$ cat config.mk
export PLATFORM = ihp-sg13g2
export DESIGN_NAME = interrupt_ctrl
export DESIGN_NICKNAME = d
export VERILOG_FILES = /design/src/rtl/interrupt_ctrl.sv
export SDC_FILE = /design/constraint.sdc
export NUM_CORES = 1
export LEC_CHECK = 0
export ABC_AREA = 1
export BUFFER_PORTS_ARGS = -buffer_cell sg13g2_buf_2
export CAP_MARGIN = 20
export CORE_ASPECT_RATIO = 1.2
export CORE_UTILIZATION = 30
export CTS_BUF_LIST = sg13g2_buf_8
export DETAILED_ROUTE_END_ITERATION = 7
export GPL_TIMING_DRIVEN = 0
export PLACE_DENSITY_LB_ADDON = 0.25
export SLEW_MARGIN = 20
export SYNTH_ARGS = -nofsm -noshare
export SYNTH_HDL_FRONTEND = slang
export SYNTH_SLANG_ARGS = --single-unit
$ cat constraint.sdc
create_clock -name clock -period 1.1 [get_ports clock]
set_input_delay 0.055 -clock clock [delete_from_list [all_inputs] [get_ports clock]]
set_output_delay 0.055 -clock clock [all_outputs]
set_load 0.05 [all_outputs]
$ cat src/rtl/interrupt_ctrl.sv
// Interrupt controller: IF/IE registers, fixed-priority vector selection and a
// three-state IME machine with delayed EI arming.
module interrupt_ctrl (
  input  logic        clock,
  input  logic        reset,
  input  logic [4:0]  irq_in,
  input  logic [15:0] bus_addr,
  input  logic [7:0]  bus_wdata,
  input  logic        bus_we,
  output logic [7:0]  bus_rdata,
  output logic        bus_hit,
  input  logic        ei,
  input  logic        di,
  input  logic        reti,
  input  logic        instr_done,
  input  logic        int_ack,
  output logic        int_req,
  output logic        wake,
  output logic [2:0]  int_pc_out
);

  typedef enum logic [1:0] {IME_OFF, IME_ARMED, IME_ON} ime_t;

  ime_t       state_q;
  ime_t       state_d;
  logic [4:0] if_q;
  logic [4:0] if_d;
  logic [7:0] ie_q;
  logic [2:0] int_pc_q;
  logic [4:0] pending;
  logic [4:0] ack_mask;
  logic       ack_valid;
  logic       sel_if;
  logic       sel_ie;

  // Lowest bit index wins: vblank has the highest priority.
  function automatic logic [2:0] prio_idx(input logic [4:0] p);
    logic [2:0] idx;
    casez (p)
      5'b????1: idx = 3'd0;
      5'b???10: idx = 3'd1;
      5'b??100: idx = 3'd2;
      5'b?1000: idx = 3'd3;
      5'b10000: idx = 3'd4;
      default:  idx = 3'd0;
    endcase
    return idx;
  endfunction

  function automatic logic [4:0] idx_mask(input logic [2:0] idx);
    return 5'b00001 << idx;
  endfunction

  assign sel_if    = (bus_addr == 16'hFF0F);
  assign sel_ie    = (bus_addr == 16'hFFFF);
  assign bus_hit   = sel_if | sel_ie;
  assign bus_rdata = sel_if ? {3'b111, if_q} : (sel_ie ? ie_q : 8'hFF);

  assign pending    = ie_q[4:0] & if_q;
  assign wake       = |pending;
  assign ack_valid  = int_ack & int_req;
  assign ack_mask   = ack_valid ? idx_mask(prio_idx(pending)) : 5'b00000;
  assign int_pc_out = int_pc_q;

  // Write first, then ack clear, then new requests, so a coincident pulse survives.
  always_comb begin
    if_d = (bus_we & sel_if) ? bus_wdata[4:0] : if_q;
    if_d = if_d & ~ack_mask;
    if_d = if_d | irq_in;
  end

  always_ff @(posedge clock) begin
    if (reset) begin
      if_q     <= 5'b00000;
      ie_q     <= 8'h00;
      int_pc_q <= 3'd0;
    end else begin
      if_q <= if_d;
      if (bus_we & sel_ie)
        ie_q <= bus_wdata;
      if (ack_valid)
        int_pc_q <= prio_idx(pending);
    end
  end

  always_ff @(posedge clock) begin
    if (reset)
      state_q <= IME_OFF;
    else
      state_q <= state_d;
  end

  // ARMED is only entered at the ei edge, so any instr_done seen while ARMED is
  // from a later instruction; a repeated ei holds the arming back.
  always_comb begin
    state_d = state_q;
    if (int_ack)
      state_d = IME_OFF;
    else if (di)
      state_d = IME_OFF;
    else if (reti)
      state_d = IME_ON;
    else if (ei && state_q == IME_OFF)
      state_d = IME_ARMED;
    else if (!ei && instr_done && state_q == IME_ARMED)
      state_d = IME_ON;
  end

  always_comb begin
    int_req = 1'b0;
    if (state_q == IME_ON)
      int_req = |pending;
  end

endmodule

**After elaboration in Yosys (flattened, before gate mapping)**

Cells that the tools add are included.

- Bits in registers: 18
- Input bits: 37
- Output and inout port bits: 14
- Word-level logic and storage cells: 41

- Equality and inequality tests: 8
- Shift operators: 1
- Multiplexer cells: 9
- Bitwise gates (word level): 8
- Reduce and logical (&&, ||, !) cells: 10

Operators with widths:

| operator | number |
|---|---|
| equality test 16 bit, second input constant | 2 |
| two-way mux 8 bit | 2 |
| case mux 3 bit (4 select lines) | 1 |
| AND 5 bit | 2 |
| two-way mux 5 bit | 2 |
| two-way mux 2 bit | 3 |
| equality test 5 bit, second input constant | 1 |
| inverter 5 bit | 1 |
| bitwise OR 5 bit | 1 |
| OR reduction 5 bit | 1 |
| << shifter 1 x 3 -> 5 bit, first input constant | 1 |
| equality test 2 bit, second input constant | 2 |
| equality test 4 bit, second input constant | 1 |
| OR reduction 4 bit | 1 |
| AND 1 bit | 3 |
| equality test 3 bit, second input constant | 1 |
| logical AND 1 bit | 3 |
| nonzero test 3 bit | 1 |
| OR reduction 3 bit | 1 |
| equality test 2 x 1 -> 1 bit, second input constant | 1 |
| zero test 2 bit | 1 |
| nonzero test 2 bit | 1 |
| zero test 1 bit | 1 |
| two-way mux 1 bit | 1 |
| bitwise OR 1 bit | 1 |

**Longest topological paths before layout**

Gate-level depths: netlist of run 1.

- Depth in word-level cells: 8
- Gate-level depth with buffers: 11

**Worst setup path before layout of run 1**

Ideal clock, no wire load.

- Kind: reg2reg
- From: reg if_q[0]
- To: reg if_q[0]
- Library setup time: 0.120 ns
- Arrival: 1.159 ns
- Data required time: 0.980 ns
- Path slack: -0.179 ns
- Cell stages (with the launch flop): 10
- Path buffers: 0
- Cells stage by stage: dfrbpq_1 -> nand2_2 -> nand2_2 -> nor2b_2 -> nand3_1 -> nand3_1 -> nor2_1 -> nor2_1 -> nor2b_1 -> nor2b_1

- Cells in the longest elaborated chain, start to end: 8
- Elaborated cells between the ends (all ways): 15

Ends and longest elaborated chain:

| what | RTL line | text |
|---|---|---|
| start, declared | 26 | `logic [4:0] if_q;` |
| start signal, assigned | 78 | `if_q <= if_d;` |
| AND 5 bit | 59 | `assign pending = ie_q[4:0] & if_q;` |
| OR reduction 5 bit | n/a |  |
| net wake | 18 | `output logic wake,` |
| two-way mux 1 bit | 111 | `if (state_q == IME_ON)` |
| AND 1 bit | 61 | `assign ack_valid = int_ack & int_req;` |
| two-way mux 5 bit | 62 | `assign ack_mask = ack_valid ? idx_mask(prio_idx(pending)) : 5'b00000;` |
| inverter 5 bit | 68 | `if_d = if_d & ~ack_mask;` |
| AND 5 bit | 68 |  |
| bitwise OR 5 bit | 69 | `if_d = if_d \| irq_in;` |

The timed path passes the listed nets, and every way through them passes these cells.
A chain may end at the register's enable or synchronous reset.

**Worst setup path after layout of run 1**

- From: reg ie_q[2]
- To: reg int_pc_q[0] (netlist: int_pc_out[0])

- Cells in the longest elaborated chain, start to end: 4
- Elaborated cells between the ends (all ways): 8

Ends and longest elaborated chain:

| what | RTL line | text |
|---|---|---|
| start, declared | 28 | `logic [7:0] ie_q;` |
| start signal, assigned | 80 | `ie_q <= bus_wdata;` |
| AND 5 bit (*) | 59 |  |
| parallel branches: the longest is 3 deep, another holds equality test 5 bit | n/a |  |
| end signal, assigned | 82 | `int_pc_q <= prio_idx(pending);` |
| end, declared | 29 | `logic [2:0] int_pc_q;` |

Mark *: on every way between the ends.

==> metrics.txt, run 1 <==
Critical Path Start Type=flip-flop; MaxCap Viol Count=0; R2R setup slack=around 0.06 ns; slowest cell delay on critical path=0.20 ns; synthesis-to-layout area growth=41.93%; Routed WL per cell=approximately 20 um; Worst Max-Slew Pin Slew=0.1969 ns; Post-Route Skew=0.003780 ns; Post-DRT Antenna Nets=0; largest net degree at the start of global routing=9; Final Hold Viols=0; Initial Util=0.3157; Via-to-Cell Ratio=4.852; worst path required time=around 1.1 ns; dpl hpwl=4011 um; TNS Setup=0 ns; Synth Warn #=1; DRT iter0 DRCs=70; Worst Path Class, Setup=reg2reg; Pleak=236.2 nW; Hold Path Class=in2reg; Worst-Skew Late Latency=about 0.14 ns; final net count=~290; vias in the first global route=1247; Crit Path Max Fanout=5; Core Rows=23; number of remaining DRC errors=0; worst hold margin=0.04335 ns; sequential area share after synthesis=0.4263; DIE AREA=13960 um^2; Worst Path Arrival=around 1.1 ns; Syn Inst Count=164; synthesis-stage register bit count=18; initial antenna violation count=0; area of the mapped netlist=2068 um^2; clk slew on worst S/H paths=roughly 0.03 ns; routed wl Metal3=2178 um; Remaining Overflow, GRT=0; IO buf count=about 50; crit path capture type=flip-flop; Die Height=roughly 130 um; CTS buffer count=5; placed cell count=233; relative slew slack=0.9215; Placed Area=2669 um^2; DRT Metal2 WL=2646 um; Max Clock Freq=between 900 and 1000 MHz; RePlAce Congestion=around 0.48; Total GRT Usage=0.04942; vias post-DR=1213; CTS tree=built; final WL=4892 um; Tot Pwr=0.001539 W; first-pass GRT wire length=7380 um; Max Buffers Root-to-Sink=2; Clock Sinks=18; TAP cells=0; syn avg cell area=12.61 um^2; Synth cell types=20; final slew viol count=0; clk root buf=buf_8; VDD IR max=0.008218 V; Finished Layout Cells=250; post-layout minimum cycle time=1.039 ns; Ports=51; Finished Cell Area=~2900 um^2; register area=slightly below 900 um^2; worst-path cell chain=nand2_2 -> nor2b_2 -> nand3_1 -> nand3_1 -> inv_1 -> o21ai_1 -> a21oi_1; multi-input logic area=approximately 1100 um^2; commonest non-fill, non-tap cells in the layout=buf_2, nand2_1, inv_1; 1st-pass router iterations=4; Post-CTS Hold Buffers=0; Core Region=6552 um^2; most common cell after layout, fill and taps aside=buf_2; slowest CP cell=dfrbpq_1; H-Tree Depth=2; Ant. Diodes=0; share of cells above drive strength 1=0.3160; max-fanout violation count=0; outcome=finished, final reports clean; WL Metal4=68 um; fill cell count=429; Final setup viols=0; chip width=110.8 um; Tcrit/Tclk final=0.9448; Pwr per Cell Area=524.1 nW/um^2; most frequent cell on the critical path=nand3_1
==> synthesized netlist by cell type, drive strengths merged <==
cell type | n | area [um^2]
tiehi | 1 | 7.258
inv | 22 | 119.8
nor2b | 3 | 30.84
a22oi | 3 | 32.55
nand4 | 5 | 54.43
nand2b | 1 | 9.072
a21oi | 18 | 163.3
and2 | 1 | 9.072
nor3 | 3 | 27.22
nor2 | 27 | 203.2
nand3b | 1 | 12.70
nand2 | 37 | 290.3
buf | 3 | 36.29
o21ai | 14 | 127.0
nand3 | 7 | 63.50
dfrbpq | 18 | 881.8
==> path summary, 6_finish.rpt <==
check | startpoint | to | cells past startpoint
worst max-delay path | ie_q[2] | int_pc_out[0] | 7
worst min-delay path | reti | state_q[0] | 2
worst max register to register | ie_q[2] | int_pc_out[0] | 7
worst min register to register | ie_q[6] | ie_q[6] | 2
==> state kept, by name (all words and copies together), names as in the netlist <==
signal,cells
state_q,2
int_pc_out,3
ie_q,8
if_q,5
==> cells by family (layout without fill, tap and decap cells) <==
| logic type | after synthesis | count (layout) | synth area share |
|---|---|---|---|
| flops | 18 | 18 | 0.4263 |
| simple gates | 85 | 85 | 0.3386 |
| buf+inv | 25 | 94 | 0.07544 |
| compound gates | 35 | 35 | 0.1561 |
| other cells | 1 | 18 | 0.003509 |
==> metrics by stage <==
step / util / worst slack (ns)
finish: 0.4481 / 0.06077
global placement: 0.4040 / 0.01235
global route: 0.4481 / -0.01923
CTS: 0.4337 / 0.01004
floorplan: - / -0.1729
detailed placement: 0.4074 / -0.1721
==> timing repair <==
item | 4_1_cts | 5_1_grt
setup endpoints to repair | 5 | 16
pin swaps | 1 | 6
setup buffers | 1 | 9
gates resized for setup | 7 | 9
==> where the power goes <==
part / switching [W] / internal [W]
clock: 0.000190 / 0.000343
sequential: 0.00000735 / 0.000901
combinational: 0.0000486 / 0.0000484
total: 0.000246 / 0.00129
==> worst max-delay path: cells and delay by family, from the launching register on <==
kind                   cells  cell delay, ns
and+or+nand+nor            4            0.46
DFF                        1            0.20
buffers and inverters      1            0.09
AOI/OAI and AO/OA          2            0.15
==> routing by layer <==
layer   GRT usage  up-vias  part of all wire
Metal1          -      698                 -
Metal2     0.1248      505              0.54
Metal3    0.07873       10              0.45
Metal4          0        0             0.014
Metal5          0        -                 0
==> area by class of cell <==
cell class | instances | area share
plain buffers | 3 | 0.01236
clock buffers | 5 | 0.04017
clock inverters | 3 | 0.005562
inverters | 22 | 0.04141
multi-input cells | 120 | 0.3609
flip-flops and latches | 18 | 0.3022
tie cells | 18 | 0.04450
repair buffers | 61 | 0.1928
(Power assumes the default switching activity.)
==> run 2, diff against run 1 <==
- BUFFER_PORTS_ARGS: -buffer_cell sg13g2_buf_2 -> unset
- DONT_BUFFER_PORTS: unset -> 1
- PLACE_DENSITY_LB_ADDON: 0.25 -> unset
- clock period: 1.1 -> 0.9 ns (I/O delays scaled with it)
==> run 2 against run 1 <==
Compared with the run above: the run now ends with setup timing unresolved; utilization shrank 2.1 points; routed wire length grew 3.4%; worst hold slack worse by 0.031 ns; sequential power grew 22%; combinational power fell by 15%; critical endpoint unchanged; largest power group unchanged; total power grew 20%; die area unchanged; cell count fell by 12%; design area is 4.6% lower.
==> metrics.txt, run 2 (synthesis results as in run 1) <==
slowest CP cell=nand3_1; largest net degree at the start of global routing=9 (unchanged); number of remaining DRC errors=0 (unchanged); R2R setup slack=-0.52 ns (-0.58 ns); Critical Path Start Type=flip-flop; MaxCap Viol Count=0 (unchanged); Post-DRT Antenna Nets=0 (unchanged); Tcrit/Tclk final=1.574 (+0.6293); Max Clock Freq=705.9 MHz (-27%); Clock Sinks=18 (unchanged); Worst Max-Slew Pin Slew=0.6186 ns (+0.4217 ns); fill cell count=428 (-0.23%); Initial Util=0.3157 (unchanged); clk slew on worst S/H paths=0.03 ns (about the same); top layer in use=Metal4; FF-to-FF End=int_pc_out[0]; worst hold endpoint=if_q[4]; crit path capture type=flip-flop; Seq pwr share=0.604 (+0.014); DRT iter0 DRCs=75 (+7.1%); placed cell count=184 (-21%); Hold Path Class=in2reg; most common cell after layout, fill and taps aside=nand2_1; routed wl Metal3=2412 um (+11%); max-fanout violation count=0 (unchanged); CTS tree=built; clk root buf=buf_8; worst hold path startpoint=irq_in[4]; Reg2Reg Depth=9 (+2); Crit Path Max Fanout=6 (+1); chip width=110.8 um (unchanged); outcome=finished with violations; worst-path cell chain=nand2_2 -> nand2_2 -> nor2b_2 -> nand3_1 -> nand3_1 -> buf_2 -> inv_1 -> o21ai_1 -> a21oi_1; Post-Route Skew=0.002234 ns (-0.001546 ns); Largest register FFs=8 (unchanged); commonest non-fill, non-tap cells in the layout=nand2_1, inv_1, buf_1; first-pass GRT wire length=7452 um (+0.98%); Worst Path Class, Setup=reg2reg; Core Region=6552 um^2 (unchanged); Final Hold Viols=0 (unchanged); Via-to-Cell Ratio=5.299 (+9.2%); final WL=5059 um (+3.4%); worst setup margin=-0.5167 ns (-0.5774 ns); Ports=51 (unchanged); net switching power=0.0002806 W (+14%); Largest Register=ie_q; worst hold margin=0.01251 ns (-0.03083 ns); synthesis-to-layout area growth=35.35%; Max Buffers Root-to-Sink=2 (unchanged); IO buf count=0 (-100%); Ant. Diodes=0 (unchanged); final slew viol count=0 (unchanged); VDD IR max=0.004364 V (-47%); Core Rows=23 (unchanged); worst path required time=0.91 ns (-0.20 ns); Pwr per Cell Area=657.1 nW/um^2 (+25%); failing checks=setup timing; RePlAce Congestion=0.4945 (+3.3%); combinational share of power=0.045 (-0.018); post-layout minimum cycle time=1.417 ns (+0.3774 ns); Remaining Overflow, GRT=0 (unchanged); WL Metal4=145 um (+110%); relative slew slack=0.7533 (-0.1682); P_int=0.001559 W (+21%); Sw Share=0.1525 (-0.007483); Hold Path Stages=2 (unchanged); vias in the first global route=1154 (-7.5%); Routed WL per cell=22.89 um (+17%); Finished Layout Cells=221 (-12%); Worst Path Arrival=1.43 ns (+0.38 ns); DRT Metal2 WL=2500 um (-5.5%); Die Height=126.0 um (unchanged); DIE AREA=13960 um^2 (unchanged); H-Tree Depth=2 (unchanged); RR Startpoint=ie_q[1]; RSZ-0062 raised after global routing=yes; share of cells above drive strength 1=0.2670 (-0.04903); Worst-Skew Late Latency=0.14 ns (about the same); slowest cell delay on critical path=0.49 ns (+0.29 ns); final net count=257 (-10%); 1st-pass router iterations=4 (unchanged); CTS buffer count=5 (unchanged); clock share of power=0.351 (+0.004); Total GRT Usage=0.05084 (+0.001412); TAP cells=0 (unchanged); vias post-DR=1171 (-3.5%); dpl hpwl=3864 um (-3.7%); TNS Setup=-4.125 ns (-4.125 ns); Pleak=245.7 nW (+4.0%); Final setup viols=15 (+15); initial antenna violation count=0 (unchanged)
[run 2: changes by cell type in the layout (fill, tap and decap cells not counted), moves of 3 or more]
cell,delta
buf_2,-39
buf_1,+9
nor2_1,-8
nor2_2,+8
buf_4,-7
nand2_1,-7
nand2_2,+7
dlygate4sd3_1,+4
buf_8,+3
dfrbpq_1,-3
dfrbpq_2,+3
inv_1,-3
inv_2,+3
[run 2: cell type report]
class / instances / area [um^2] / share of cell area
Multi-Input combinational cell: 120 / 1121 / 0.4005
Sequential cell: 18 / 892.7 / 0.3189
Timing Repair Buffer: 32 / 348.4 / 0.1244
Tie cell: 18 / 130.6 / 0.04666
Inverter: 22 / 127.0 / 0.04537
Clock buffer: 5 / 117.9 / 0.04213
Buffer: 3 / 45.36 / 0.01620
Clock inverter: 3 / 16.33 / 0.005833
[run 2: how the worst max path moves through the flow]
stage | from | slack (ns) | to
after global placement | ie_q[0] | -0.57 | if_q[0]
after global routing | ie_q[1] | -0.57 | if_q[0]
after detailed placement | ie_q[0] | -0.59 | if_q[0]
after CTS | ie_q[2] | -0.50 | int_pc_out[0]
after floorplan | ie_q[1] | -0.37 | if_q[0]
final | ie_q[1] | -0.52 | int_pc_out[0]
[run 2: through the flow]
stage | power, W | utilization | instance area (um^2) | worst slack, ns
2_1_floorplan | 0.001167 | - | 2248 | -0.3729
3_3_place_gp | 0.001177 | 0.3431 | 2248 | -0.5703
3_5_place_dp | 0.001179 | 0.3464 | 2270 | -0.5898
4_1_cts | 0.001850 | 0.4110 | 2693 | -0.5010
5_1_grt | 0.001905 | 0.4273 | 2800 | -0.5694
6_report | 0.001840 | 0.4273 | 2800 | -0.5167
[run 2: critical path, delay by kind of cell (launching register included)]
kind | cells | cell delay, ns
AOI/OAI and AO/OA | 2 | 0.13
buffers and inverters | 2 | 0.19
and+or+nand+nor | 5 | 0.78
DFF | 1 | 0.19
[run 2: layer usage]
metal | global-route usage | up-vias
Metal1 | - | 643
Metal2 | 0.1203 | 501
Metal3 | 0.08699 | 27
Metal4 | 0 | 0
Metal5 | 0 | -
[run 2: power groups by stage]
stage	combinational, W	sequential (W)	clock, W
after CTS	0.0000790	0.00111	0.000660
after floorplan	0.0000504	0.00112	0
after global placement	0.0000581	0.00112	0
after detailed placement	0.0000602	0.00112	0
after global routing	0.0000940	0.00111	0.000699
final	0.0000826	0.00111	0.000646
[run 2: what timing repair did]
| item | 4_1_cts | 5_1_grt |
|---|---|---|
| hold buffers | 4 | 0 |
| endpoints found under the hold margin | 4 | 0 |
| gates resized for setup | 22 | 10 |
| setup buffers | 50 | 8 |
| pin swaps | 24 | 12 |
| endpoints found under the setup margin | 21 | 21 |
